===== src/rtl/psum_drain_pkg.sv =====
// Shared configuration for the psum drain stage: sizes, requant config and vector types.
package psum_drain_pkg;

  localparam int PEROW      = 16;
  localparam int PSUMDWD    = 24;
  localparam int DWD        = 8;
  localparam int OUTN       = 4;
  localparam int DEPTH      = 4;
  localparam int PSUMOUTN   = OUTN;
  localparam int PSUMQDEPTH = DEPTH;

  localparam int BEATS = PEROW / OUTN;
  localparam int SHW   = $clog2(PSUMDWD);
  localparam int BW    = (BEATS > 1) ? $clog2(BEATS) : 1;
  localparam int AW    = $clog2(DEPTH);
  localparam int CW    = AW + 1;

  typedef struct packed {
    logic [SHW-1:0] shift;
    logic           relu;
  } QuantConf;

  typedef logic [PEROW-1:0][PSUMDWD-1:0] psum_vec_t;
  typedef logic [OUTN-1:0][DWD-1:0]      out_beat_t;

endpackage


===== src/rtl/psum_drain_if.sv =====
// Psum input stream, requant config and serialized output beat stream of the drain stage.
interface psum_drain_if;
  import psum_drain_pkg::*;

  logic            Psum_rdy;
  logic            Psum_ack;
  psum_vec_t       i_Psum;
  QuantConf        i_qconf;
  logic            Out_rdy;
  logic            Out_ack;
  out_beat_t       o_Out;
  logic [BW-1:0]   o_beat;
  logic            o_last;
  logic [CW-1:0]   o_count;
  logic            o_busy;

  modport master (
    output Psum_rdy, i_Psum, i_qconf, Out_ack,
    input  Psum_ack, Out_rdy, o_Out, o_beat, o_last, o_count, o_busy
  );

  modport slave (
    input  Psum_rdy, i_Psum, i_qconf, Out_ack,
    output Psum_ack, Out_rdy, o_Out, o_beat, o_last, o_count, o_busy
  );

endinterface


===== src/rtl/psum_quant.sv =====
// One-lane requantizer: optional ReLU, round-half-up arithmetic shift, signed saturation.
module psum_quant
  import psum_drain_pkg::*;
(
  input  logic [PSUMDWD-1:0] i_psum,
  input  QuantConf           i_qconf,
  output logic [DWD-1:0]     o_out
);

  localparam int XW = PSUMDWD + 1;
  localparam logic signed [XW-1:0] QMAX = XW'((1 << (DWD - 1)) - 1);
  localparam logic signed [XW-1:0] QMIN = ~QMAX;

  logic signed [XW-1:0] w_v;
  logic signed [XW-1:0] w_rnd;
  logic signed [XW-1:0] w_sum;
  logic signed [XW-1:0] w_shr;

  // One guard bit keeps the rounding add from wrapping at full-scale positive input.
  assign w_v   = (i_qconf.relu && i_psum[PSUMDWD-1]) ? '0 : {i_psum[PSUMDWD-1], i_psum};
  assign w_rnd = (i_qconf.shift == '0) ? '0 : (XW'(1) << (i_qconf.shift - 1'b1));
  assign w_sum = w_v + w_rnd;
  assign w_shr = w_sum >>> i_qconf.shift;

  always_comb begin
    o_out = w_shr[DWD-1:0];
    if (w_shr > QMAX) begin
      o_out = QMAX[DWD-1:0];
    end else if (w_shr < QMIN) begin
      o_out = QMIN[DWD-1:0];
    end
  end

endmodule


===== src/rtl/psum_drain.sv =====
// Vector FIFO behind the PE that serializes each buffered psum vector into requantized OUTN-lane beats.
module psum_drain
  import psum_drain_pkg::*;
(
  input  logic       i_clk,
  input  logic       i_rst,
  psum_drain_if.slave bus
);

  localparam int IW = $clog2(PEROW);

  psum_vec_t        r_mem [DEPTH];
  logic [CW-1:0]    r_wr_ptr;
  logic [CW-1:0]    r_rd_ptr;
  logic [CW-1:0]    r_count;
  logic [BW-1:0]    r_beat;

  logic             w_full;
  logic             w_nonempty;
  logic             w_push;
  logic             w_pop;
  logic             w_beat_xfer;
  logic             w_last;
  psum_vec_t        w_head;
  out_beat_t        w_out;

  assign w_full      = (r_wr_ptr[AW-1:0] == r_rd_ptr[AW-1:0]) && (r_wr_ptr[AW] != r_rd_ptr[AW]);
  assign w_nonempty  = (r_count != '0);
  assign w_last      = (r_beat == BW'(BEATS - 1));
  assign w_beat_xfer = w_nonempty && bus.Out_ack;
  assign w_pop       = w_beat_xfer && w_last;
  assign w_push      = bus.Psum_rdy && bus.Psum_ack;

  // Ack is held low during reset so nothing is taken while the pointers are being cleared.
  assign bus.Psum_ack = i_rst && bus.Psum_rdy && !w_full;

  always_ff @(posedge i_clk) begin
    if (w_push) begin
      r_mem[r_wr_ptr[AW-1:0]] <= bus.i_Psum;
    end
  end

  always_ff @(posedge i_clk or negedge i_rst) begin
    if (!i_rst) begin
      r_wr_ptr <= '0;
      r_rd_ptr <= '0;
      r_count  <= '0;
      r_beat   <= '0;
    end else begin
      if (w_push) begin
        r_wr_ptr <= r_wr_ptr + CW'(1);
      end
      if (w_pop) begin
        r_rd_ptr <= r_rd_ptr + CW'(1);
      end
      case ({w_push, w_pop})
        2'b10:   r_count <= r_count + CW'(1);
        2'b01:   r_count <= r_count - CW'(1);
        default: r_count <= r_count;
      endcase
      if (w_beat_xfer) begin
        r_beat <= w_last ? '0 : r_beat + BW'(1);
      end
    end
  end

  // Empty FIFO presents zeros so the lanes never carry uninitialized storage.
  assign w_head = w_nonempty ? r_mem[r_rd_ptr[AW-1:0]] : '0;

  for (genvar g = 0; g < OUTN; g++) begin : g_lane
    logic [IW-1:0] w_idx;
    assign w_idx = IW'(int'(r_beat) * OUTN + g);
    psum_quant u_quant (
      .i_psum  (w_head[w_idx]),
      .i_qconf (bus.i_qconf),
      .o_out   (w_out[g])
    );
  end

  assign bus.o_Out   = w_out;
  assign bus.Out_rdy = w_nonempty;
  assign bus.o_beat  = r_beat;
  assign bus.o_last  = w_last;
  assign bus.o_count = r_count;
  assign bus.o_busy  = w_nonempty || bus.Psum_rdy;

endmodule


===== src/flat_wrapper.sv =====
// flat-port wrapper written by rule: the top's interface ports become plain ports
module psum_drain_flat import psum_drain_pkg::*;
  (i_clk, i_rst, bus_Psum_rdy, bus_i_Psum, bus_i_qconf, bus_Out_ack, bus_Psum_ack, bus_Out_rdy, bus_o_Out, bus_o_beat, bus_o_last, bus_o_count, bus_o_busy);
  psum_drain_if bus_i ();
  input  logic i_clk;
  input  logic i_rst;
  input wire logic [$bits(bus_i.Psum_rdy)-1:0] bus_Psum_rdy;
  input wire logic [$bits(bus_i.i_Psum)-1:0] bus_i_Psum;
  input wire logic [$bits(bus_i.i_qconf)-1:0] bus_i_qconf;
  input wire logic [$bits(bus_i.Out_ack)-1:0] bus_Out_ack;
  output wire logic [$bits(bus_i.Psum_ack)-1:0] bus_Psum_ack;
  output wire logic [$bits(bus_i.Out_rdy)-1:0] bus_Out_rdy;
  output wire logic [$bits(bus_i.o_Out)-1:0] bus_o_Out;
  output wire logic [$bits(bus_i.o_beat)-1:0] bus_o_beat;
  output wire logic [$bits(bus_i.o_last)-1:0] bus_o_last;
  output wire logic [$bits(bus_i.o_count)-1:0] bus_o_count;
  output wire logic [$bits(bus_i.o_busy)-1:0] bus_o_busy;
  assign bus_i.Psum_rdy = bus_Psum_rdy;
  assign bus_i.i_Psum = bus_i_Psum;
  assign bus_i.i_qconf = bus_i_qconf;
  assign bus_i.Out_ack = bus_Out_ack;
  assign bus_Psum_ack = bus_i.Psum_ack;
  assign bus_Out_rdy = bus_i.Out_rdy;
  assign bus_o_Out = bus_i.o_Out;
  assign bus_o_beat = bus_i.o_beat;
  assign bus_o_last = bus_i.o_last;
  assign bus_o_count = bus_i.o_count;
  assign bus_o_busy = bus_i.o_busy;
  psum_drain u_core (.i_clk(i_clk), .i_rst(i_rst), .bus(bus_i));
endmodule

===== config.mk =====
export PLATFORM = ihp-sg13g2
export DESIGN_NAME = psum_drain_flat
export DESIGN_NICKNAME = d
export VERILOG_FILES = /design/src/rtl/psum_drain_pkg.sv /design/src/rtl/psum_drain_if.sv /design/src/rtl/psum_quant.sv /design/src/rtl/psum_drain.sv /design/src/flat_wrapper.sv
export SDC_FILE = /design/constraint.sdc
export NUM_CORES = 2
export LEC_CHECK = 0
export ABC_AREA = 1
export BUFFER_PORTS_ARGS = -buffer_cell sg13g2_buf_2
export CAP_MARGIN = 0
export CORE_MARGIN = 20
export CORE_UTILIZATION = 33
export CTS_CLUSTER_SIZE = 8
export DETAILED_ROUTE_END_ITERATION = 6
export SKIP_LAST_GASP = 1
export SYNTH_ARGS = -nofsm -noshare
export SYNTH_HDL_FRONTEND = slang
export SYNTH_SLANG_ARGS = --single-unit

===== constraint.sdc =====
create_clock -name i_clk -period 12.2 [get_ports i_clk]
set_clock_uncertainty 0.1 [all_clocks]
set_input_delay 0.61 -clock i_clk [delete_from_list [all_inputs] [get_ports i_clk]]
set_output_delay 0.61 -clock i_clk [all_outputs]
set_load 0.005 [all_outputs]

# After elaboration in Yosys (flattened, before gate mapping)
# Memories as Yosys holds them, arrays and structs flattened.
# Cells that the tools add are included.
[totals]
ff_bits = 11
latch_bits = 0
ramBits = 1536
mem_bits_ro = 0
inputBits = 394
out_inout_bits = 41
elab_cells = 81
mem_count = 1
[classes]
addsub = 13
multipliers = 0
div_mod_pow = 0
magnitude_cmp = 12
n_eq_ne = 5
shift = 5
n_mux = 26
n_bitwise = 0
reduce_logical = 15
[memory_table]
columns = ["name", "words", "word_bits", "read_ports", "rd_clocked_by_memory_dff", "write_ports", "line", "source"]
rows = [
  ["u_core.r_mem", 4, 384, 1, 0, 1, "psum_drain.sv:12", "psum_vec_t r_mem [DEPTH];"],
]
[ops]
columns = ["operator", "n"]
rows = [
  ["$mux 384", 1],
  ["$bmux 24 s4", 3],
  ["$mux 25", 5],
  ["$add 25x25->25", 4],
  ["$gt 25x8->1 const B", 4],
  ["$lt 25x8->1 const B", 4],
  ["$sshr 25x5->25", 4],
  ["$mux 24", 4],
  ["$mux 8", 8],
  ["$bmux 24 s2", 1],
  ["$shl 1x5->25 const A", 1],
  ["$lt 4x5->1 const B", 4],
  ["$logic_and 1x1->1", 10],
  ["$add 3x1->3 const B", 3],
  ["$add 4x2->4 const B", 2],
  ["$pmux 3 s2", 1],
  ["$logic_not 5->1", 1],
  ["$sub 5x1->5 const B", 1],
  ["$add 4x1->4 const B", 1],
  ["$eq 2x2->1 const B", 2],
  ["$reduce_bool 3->1", 1],
  ["$sub 3x1->3 const B", 1],
  ["$add 2x1->2 const B", 1],
  ["$eq 2x1->1 const B", 1],
  ["7 further kinds", 8],
]

# Longest topological paths before layout
[depth]
word_depth = 11
mapped_depth = 54

# Cells and area by module
# Synthesis repeated with hierarchy kept, for this count alone.
[unflattened]
cells_unflattened = 10303
area_unflattened_um2 = 163922.4
[by_module_without_submodules]
columns = ["module", "instances", "cells_per_inst", "area_per_inst_um2"]
rows = [
  ["psum_drain", 1, 8023, 143653.5],
  ["psum_quant", 4, 570, 5067.2],
]

# Worst setup path after synthesis
# No wires, ideal clock.
[synth_timing]
path_kind = "input port to output port"
from = "input port bus_i_qconf[2]"
to = "output port bus_o_Out[18]"
t_arrival_ps = 4139
t_required_ps = 11490
setup_slack_ps = 7351
path_stages = 51
n_path_buf = 9
cell_sequence = "buf_16 > nor2_2 > inv_8 > nor2_2 > buf_8 > nand3_1 > buf_8 > nand2_2 > buf_8 > inv_8 > nor4_2 > buf_8 > a21oi_1 > o21ai_1 > nand2_2 > nand2_2 > nand3_1 > nand2_2 > (+15 left out) > buf_4 > nand2_2 > buf_16 > inv_4 > buf_16 > nor2_2 > inv_4 > nand2_2 > nor2_2 > nor2_2 > nand2_1 > nand2_1 > nand2_1 > nor2_2 > nand2_2 > buf_8 > a21oi_2 > a21oi_2"
[synth_between]
elab_chain_len = 8
[synth_rtl]
columns = ["element", "line", "source"]
rows = [
  ["from (decl)", "flat_wrapper.sv:9", "input wire logic [$bits(bus_i.i_qconf)-1:0] bus_i_qconf;"],
  ["$sub 5x1->5", "psum_quant.sv:21", "assign w_rnd = (i_qconf.shift == '0) ? '0 : (XW'(1) << (i_qconf.shift - 1'b1));"],
  ["$shl 1x5->25", "psum_quant.sv:21", ""],
  ["$mux 25", "psum_quant.sv:21", ""],
  ["$add 25x25->25", "psum_quant.sv:22", "assign w_sum = w_v + w_rnd;"],
  ["$sshr 25x5->25 (*)", "psum_quant.sv:23", "assign w_shr = w_sum >>> i_qconf.shift;"],
  ["$lt 25x8->1", "psum_quant.sv:29", "end else if (w_shr < QMIN) begin"],
  ["$mux 8", "psum_quant.sv:29", ""],
  ["$mux 8 (*)", "psum_quant.sv:27", "if (w_shr > QMAX) begin"],
  ["to (decl)", "flat_wrapper.sv:13", "output wire logic [$bits(bus_i.o_Out)-1:0] bus_o_Out;"],
]
# Mark *: on every way between the ends. The rest lies on a longest branch, timed or not.

# Final worst setup path
[layout_timing]
from = "register u_core.r_rd_ptr[0]"
to = "output port bus_o_Out[19]"
[layout_between]
elab_chain_len = 11
[layout_rtl]
columns = ["element", "line", "source"]
rows = [
  ["from (decl)", "psum_drain.sv:14", "logic [CW-1:0] r_rd_ptr;"],
  ["from (signal assigned)", "psum_drain.sv:54", "r_rd_ptr <= r_rd_ptr + CW'(1);"],
  ["$mem_v2 4x384 (*)", "--", ""],
  ["$mux 384 (*)", "psum_drain.sv:68", "assign w_head = w_nonempty ? r_mem[r_rd_ptr[AW-1:0]] : '0;"],
  ["$bmux 24 s4 (*)", "psum_drain.sv:74", ".i_psum (w_head[w_idx]),"],
  ["$mux 24 (not written as such) (*)", "psum_drain.sv:74", ""],
  ["$logic_and 1x1->1", "psum_quant.sv:20", "assign w_v = (i_qconf.relu && i_psum[PSUMDWD-1]) ? '0 : {i_psum[PSUMDWD-1], i_psum};"],
  ["$mux 25 (*)", "psum_quant.sv:20", ""],
  ["$add 25x25->25 (*)", "psum_quant.sv:22", ""],
  ["$sshr 25x5->25 (*)", "psum_quant.sv:23", ""],
  ["$lt 25x8->1", "psum_quant.sv:29", ""],
  ["$mux 8", "psum_quant.sv:29", ""],
  ["$mux 8 (*)", "psum_quant.sv:27", ""],
]
# Mark *: on every way between the ends. The rest lies on a longest branch, timed or not. The select of a mux whose other input is x is not followed.

==> impl_metrics.yaml <==
grt:
  overflow: 0
  antenna_found_initial: 5
  grt.total_usage_pct: 9.84
  grt_max_degree: 17
  grt_pass1_wl_um: 580000
  grt_pass1_vias: 74800
power:
  power_leakage_nw: 18000
  p_per_area_nw_per_um2: 127
  ir_drop_mv: 7.76
route:
  wl_per_cell_um: 31.6
  dr.first_iter.drc_count: 3985
  drt-pass1-iter-count: 5
  drtAntennaViolNets: 0
  drc_errors: 0
  num_vias: 75600
  viasPerCell: 5.83
  wirelength_um: 409000
clock_network:
  cts_buffers: 243
  clk_pin_slew_ns: 0.02
  htreeDepth: 5
  cts_setup_buffers: 0
  clockBufferDepth: 4
  root_buffer: "buf_16"
  cts_tree: "built"
  cts_num_sinks: 1547
  cts_resized: 0
  clk_latency_ns: 0.45
timing:
  max_freq_mhz: 128
  finalMaxSlewViolations: 0
  setup_viol: 0
  drv_fanout: 2
  relSlewSlack_pct: 62.7
  fin_crit_sh_pct: 64.3
  max_slew.worst_pin.slew_ns: 0.936
  rsz0062_at_grt: "false"
  hold_violations: 0
  fin_setup_tns_ns: 0
  period_needed_ns: 7.84
worst_setup_path:
  crit_top_cell: "nand2_1"
  critPathKind: "flop to output port"
  path_max_fanout: 8
  rr_worst_depth: 25
  r2r_end: "u_core.r_mem[3][85]"
  end_kind: "output port"
  startpoint_type: "flop"
  max_stage_delay_ns: 0.45
  cp_top_family: "simple AND/OR/NAND/NOR gates"
  cp_slowest_cell: "buf_1"
  crit_end: "bus_o_Out[19]"
  r2r_slack_ns: 6.65
  cp.required_ns: 11.49
  crit_buf_inv: 10
  cp.depth: 42
  cp.arrival_ns: 7.13
  reg2reg_from: "u_core.r_rd_ptr[0]"
  crit_path_start: "u_core.r_rd_ptr[0]"
place:
  gp_congestion: 0.531
  post_dp_cell_area_um2: 164000
  place_hpwl_um: 326000
  port_buffers: 434
yosys:
  yosysSeqAreaShare_pct: 50.3
  ys_seq_elements: 1547
  avgSynthCellArea_um2: 14.8
  netlist_area_um2: 151000
  yosysWarnings: 1
  ys.flop_type: "dfrbpq_1"
  synthCells: 10100
  ys_types: 39
run:
  maxCapViolations: 0
floorplan:
  die_w_um: 716
  die-height_um: 716
  nWellTaps: 0
  dieArea_um2: 512000
  initial_utilization_pct: 33.1
  num_io_pins: 435
  rows: 178
  design.core.area_um2: 454000
outcome:
  status: "finished, violations left"
  failed_checks: "max-fanout violations"
hold_path:
  hp-class: "flop to flop"
final_layout:
  drive_gt1_share_pct: 6.66
  final_common_cell: "nand2_1"
  finalInstanceArea_um2: 181000
  syn2layout_area_growth_pct: 20.1
  fin_nets: 13300
  layout_common_cells: "nand2_1, o21ai_1, dfrbpq_1, tiehi, buf_1"
  n_fill_cell: 28600
## synth_stat cells, types with 22 or more instances
| cell type | n | area [um2] |
|---|---|---|
| nand2_1 | 1909 | 13900 |
| o21ai_1 | 1818 | 16500 |
| dfrbpq_1 | 1547 | 75800 |
| nor2_1 | 842 | 6110 |
| a21oi_1 | 794 | 7200 |
| inv_1 | 761 | 4140 |
| nand3_1 | 525 | 4760 |
| buf_1 | 478 | 3470 |
| nand2b_1 | 278 | 2520 |
| a22oi_1 | 188 | 2040 |
| a221oi_1 | 164 | 2380 |
| buf_8 | 123 | 2900 |
| buf_4 | 111 | 1610 |
| nand2_2 | 100 | 1090 |
| nor2b_1 | 99 | 898 |
| buf_2 | 78 | 708 |
| nor3_1 | 53 | 481 |
| xnor2_1 | 41 | 595 |
| and2_1 | 33 | 299 |
| nor2_2 | 31 | 337 |
| a21o_1 | 30 | 381 |
| a21oi_2 | 24 | 348 |
| mux2_1 | 23 | 417 |
| nand4_1 | 22 | 240 |
## report_power, final
| part | internal [mW] | switching (mW) | total (mW) |
|---|---|---|---|
| registers | 10.0 | 0.762 | 10.8 |
| logic | 2.46 | 5.18 | 7.64 |
| clock network | 2.92 | 1.59 | 4.53 |
## cell families after synthesis
logic type / Yosys count / synth area share (%)
other: 1 / 0.00482
buffers and inverters: 1588 / 9.17
AND/OR/NAND/NOR: 3914 / 20.5
flip-flops: 1547 / 50.3
XOR/XNOR: 58 / 0.559
multiplexers: 23 / 0.277
AO/OA/AOI/OAI: 3018 / 19.2
## how the worst min path moves through the flow
stage	start	to	depth (start not counted)
floorplan	u_core.r_mem[0][104]	u_core.r_mem[0][104]	2
finish	u_core.r_mem[0][92]	u_core.r_mem[0][92]	2
CTS	bus_i_Psum[23]	u_core.r_mem[3][23]	3
detailed placement	u_core.r_mem[1][285]	u_core.r_mem[1][285]	2
global placement	u_core.r_mem[1][216]	u_core.r_mem[1][216]	2
global route	bus_i_Psum[169]	u_core.r_mem[3][169]	4
## state kept, by name, summed over array words and instances (netlist names)
register	cells
u_core.bus.o_count	3
u_core.r_wr_ptr	3
u_core.r_mem	1536
u_core.r_rd_ptr	3
u_core.bus.o_beat	2
## metrics by stage
stage | cells | hold WS [ns] | power, mW | worst slack, ns | utilization (%)
global route | 13000 | -0.00459 | 24.3 | 3.12 | 39.8
detailed placement | 12300 | 0.179 | 18.4 | 4.60 | 36.0
finish | 13000 | 0.183 | 23.0 | 4.36 | 39.8
global placement | 12300 | 0.175 | 18.3 | 4.62 | 36.0
CTS | 12600 | 0.0124 | 22.9 | 3.92 | 38.5
floorplan | 11700 | 0.166 | 15.9 | 7.35 | -
## timing repair
action                                 4_1_cts  5_1_grt
endpoints found under the hold margin        1     1298
hold buffers                                 1      370
setup endpoints to repair                    0        0
## area by class of cell
class / count / area, um2 / area share (%)
multi-input cells: 7013 / 61000 / 33.7
flip-flops and latches: 1547 / 75800 / 41.9
clock buffers: 245 / 11100 / 6.15
clock inverters: 2 / 16.3 / 0.00903
tie cells: 1536 / 11100 / 6.16
inverters: 780 / 4340 / 2.40
repair buffers: 1830 / 17400 / 9.64
diodes: 2 / 10.9 / 0.00602
## worst min-delay path, stage by stage, from the launching register on
cell and delay (ns):
dfrbpq_1 0.17, nand2_1 0.04, o21ai_1 0.04
## metal layers
metal | share of wire, % | track usage [%] | up-vias | wire length [um]
Metal5 | 0.15 | 0 | - | 622
Metal4 | 2.9 | 0.111 | 35 | 12100
Metal3 | 50 | 18.2 | 1618 | 204000
Metal2 | 47 | 21.3 | 35000 | 192000
Metal1 | - | - | 38900 | -
No activity file was read; power rests on OpenSTA's default activity.
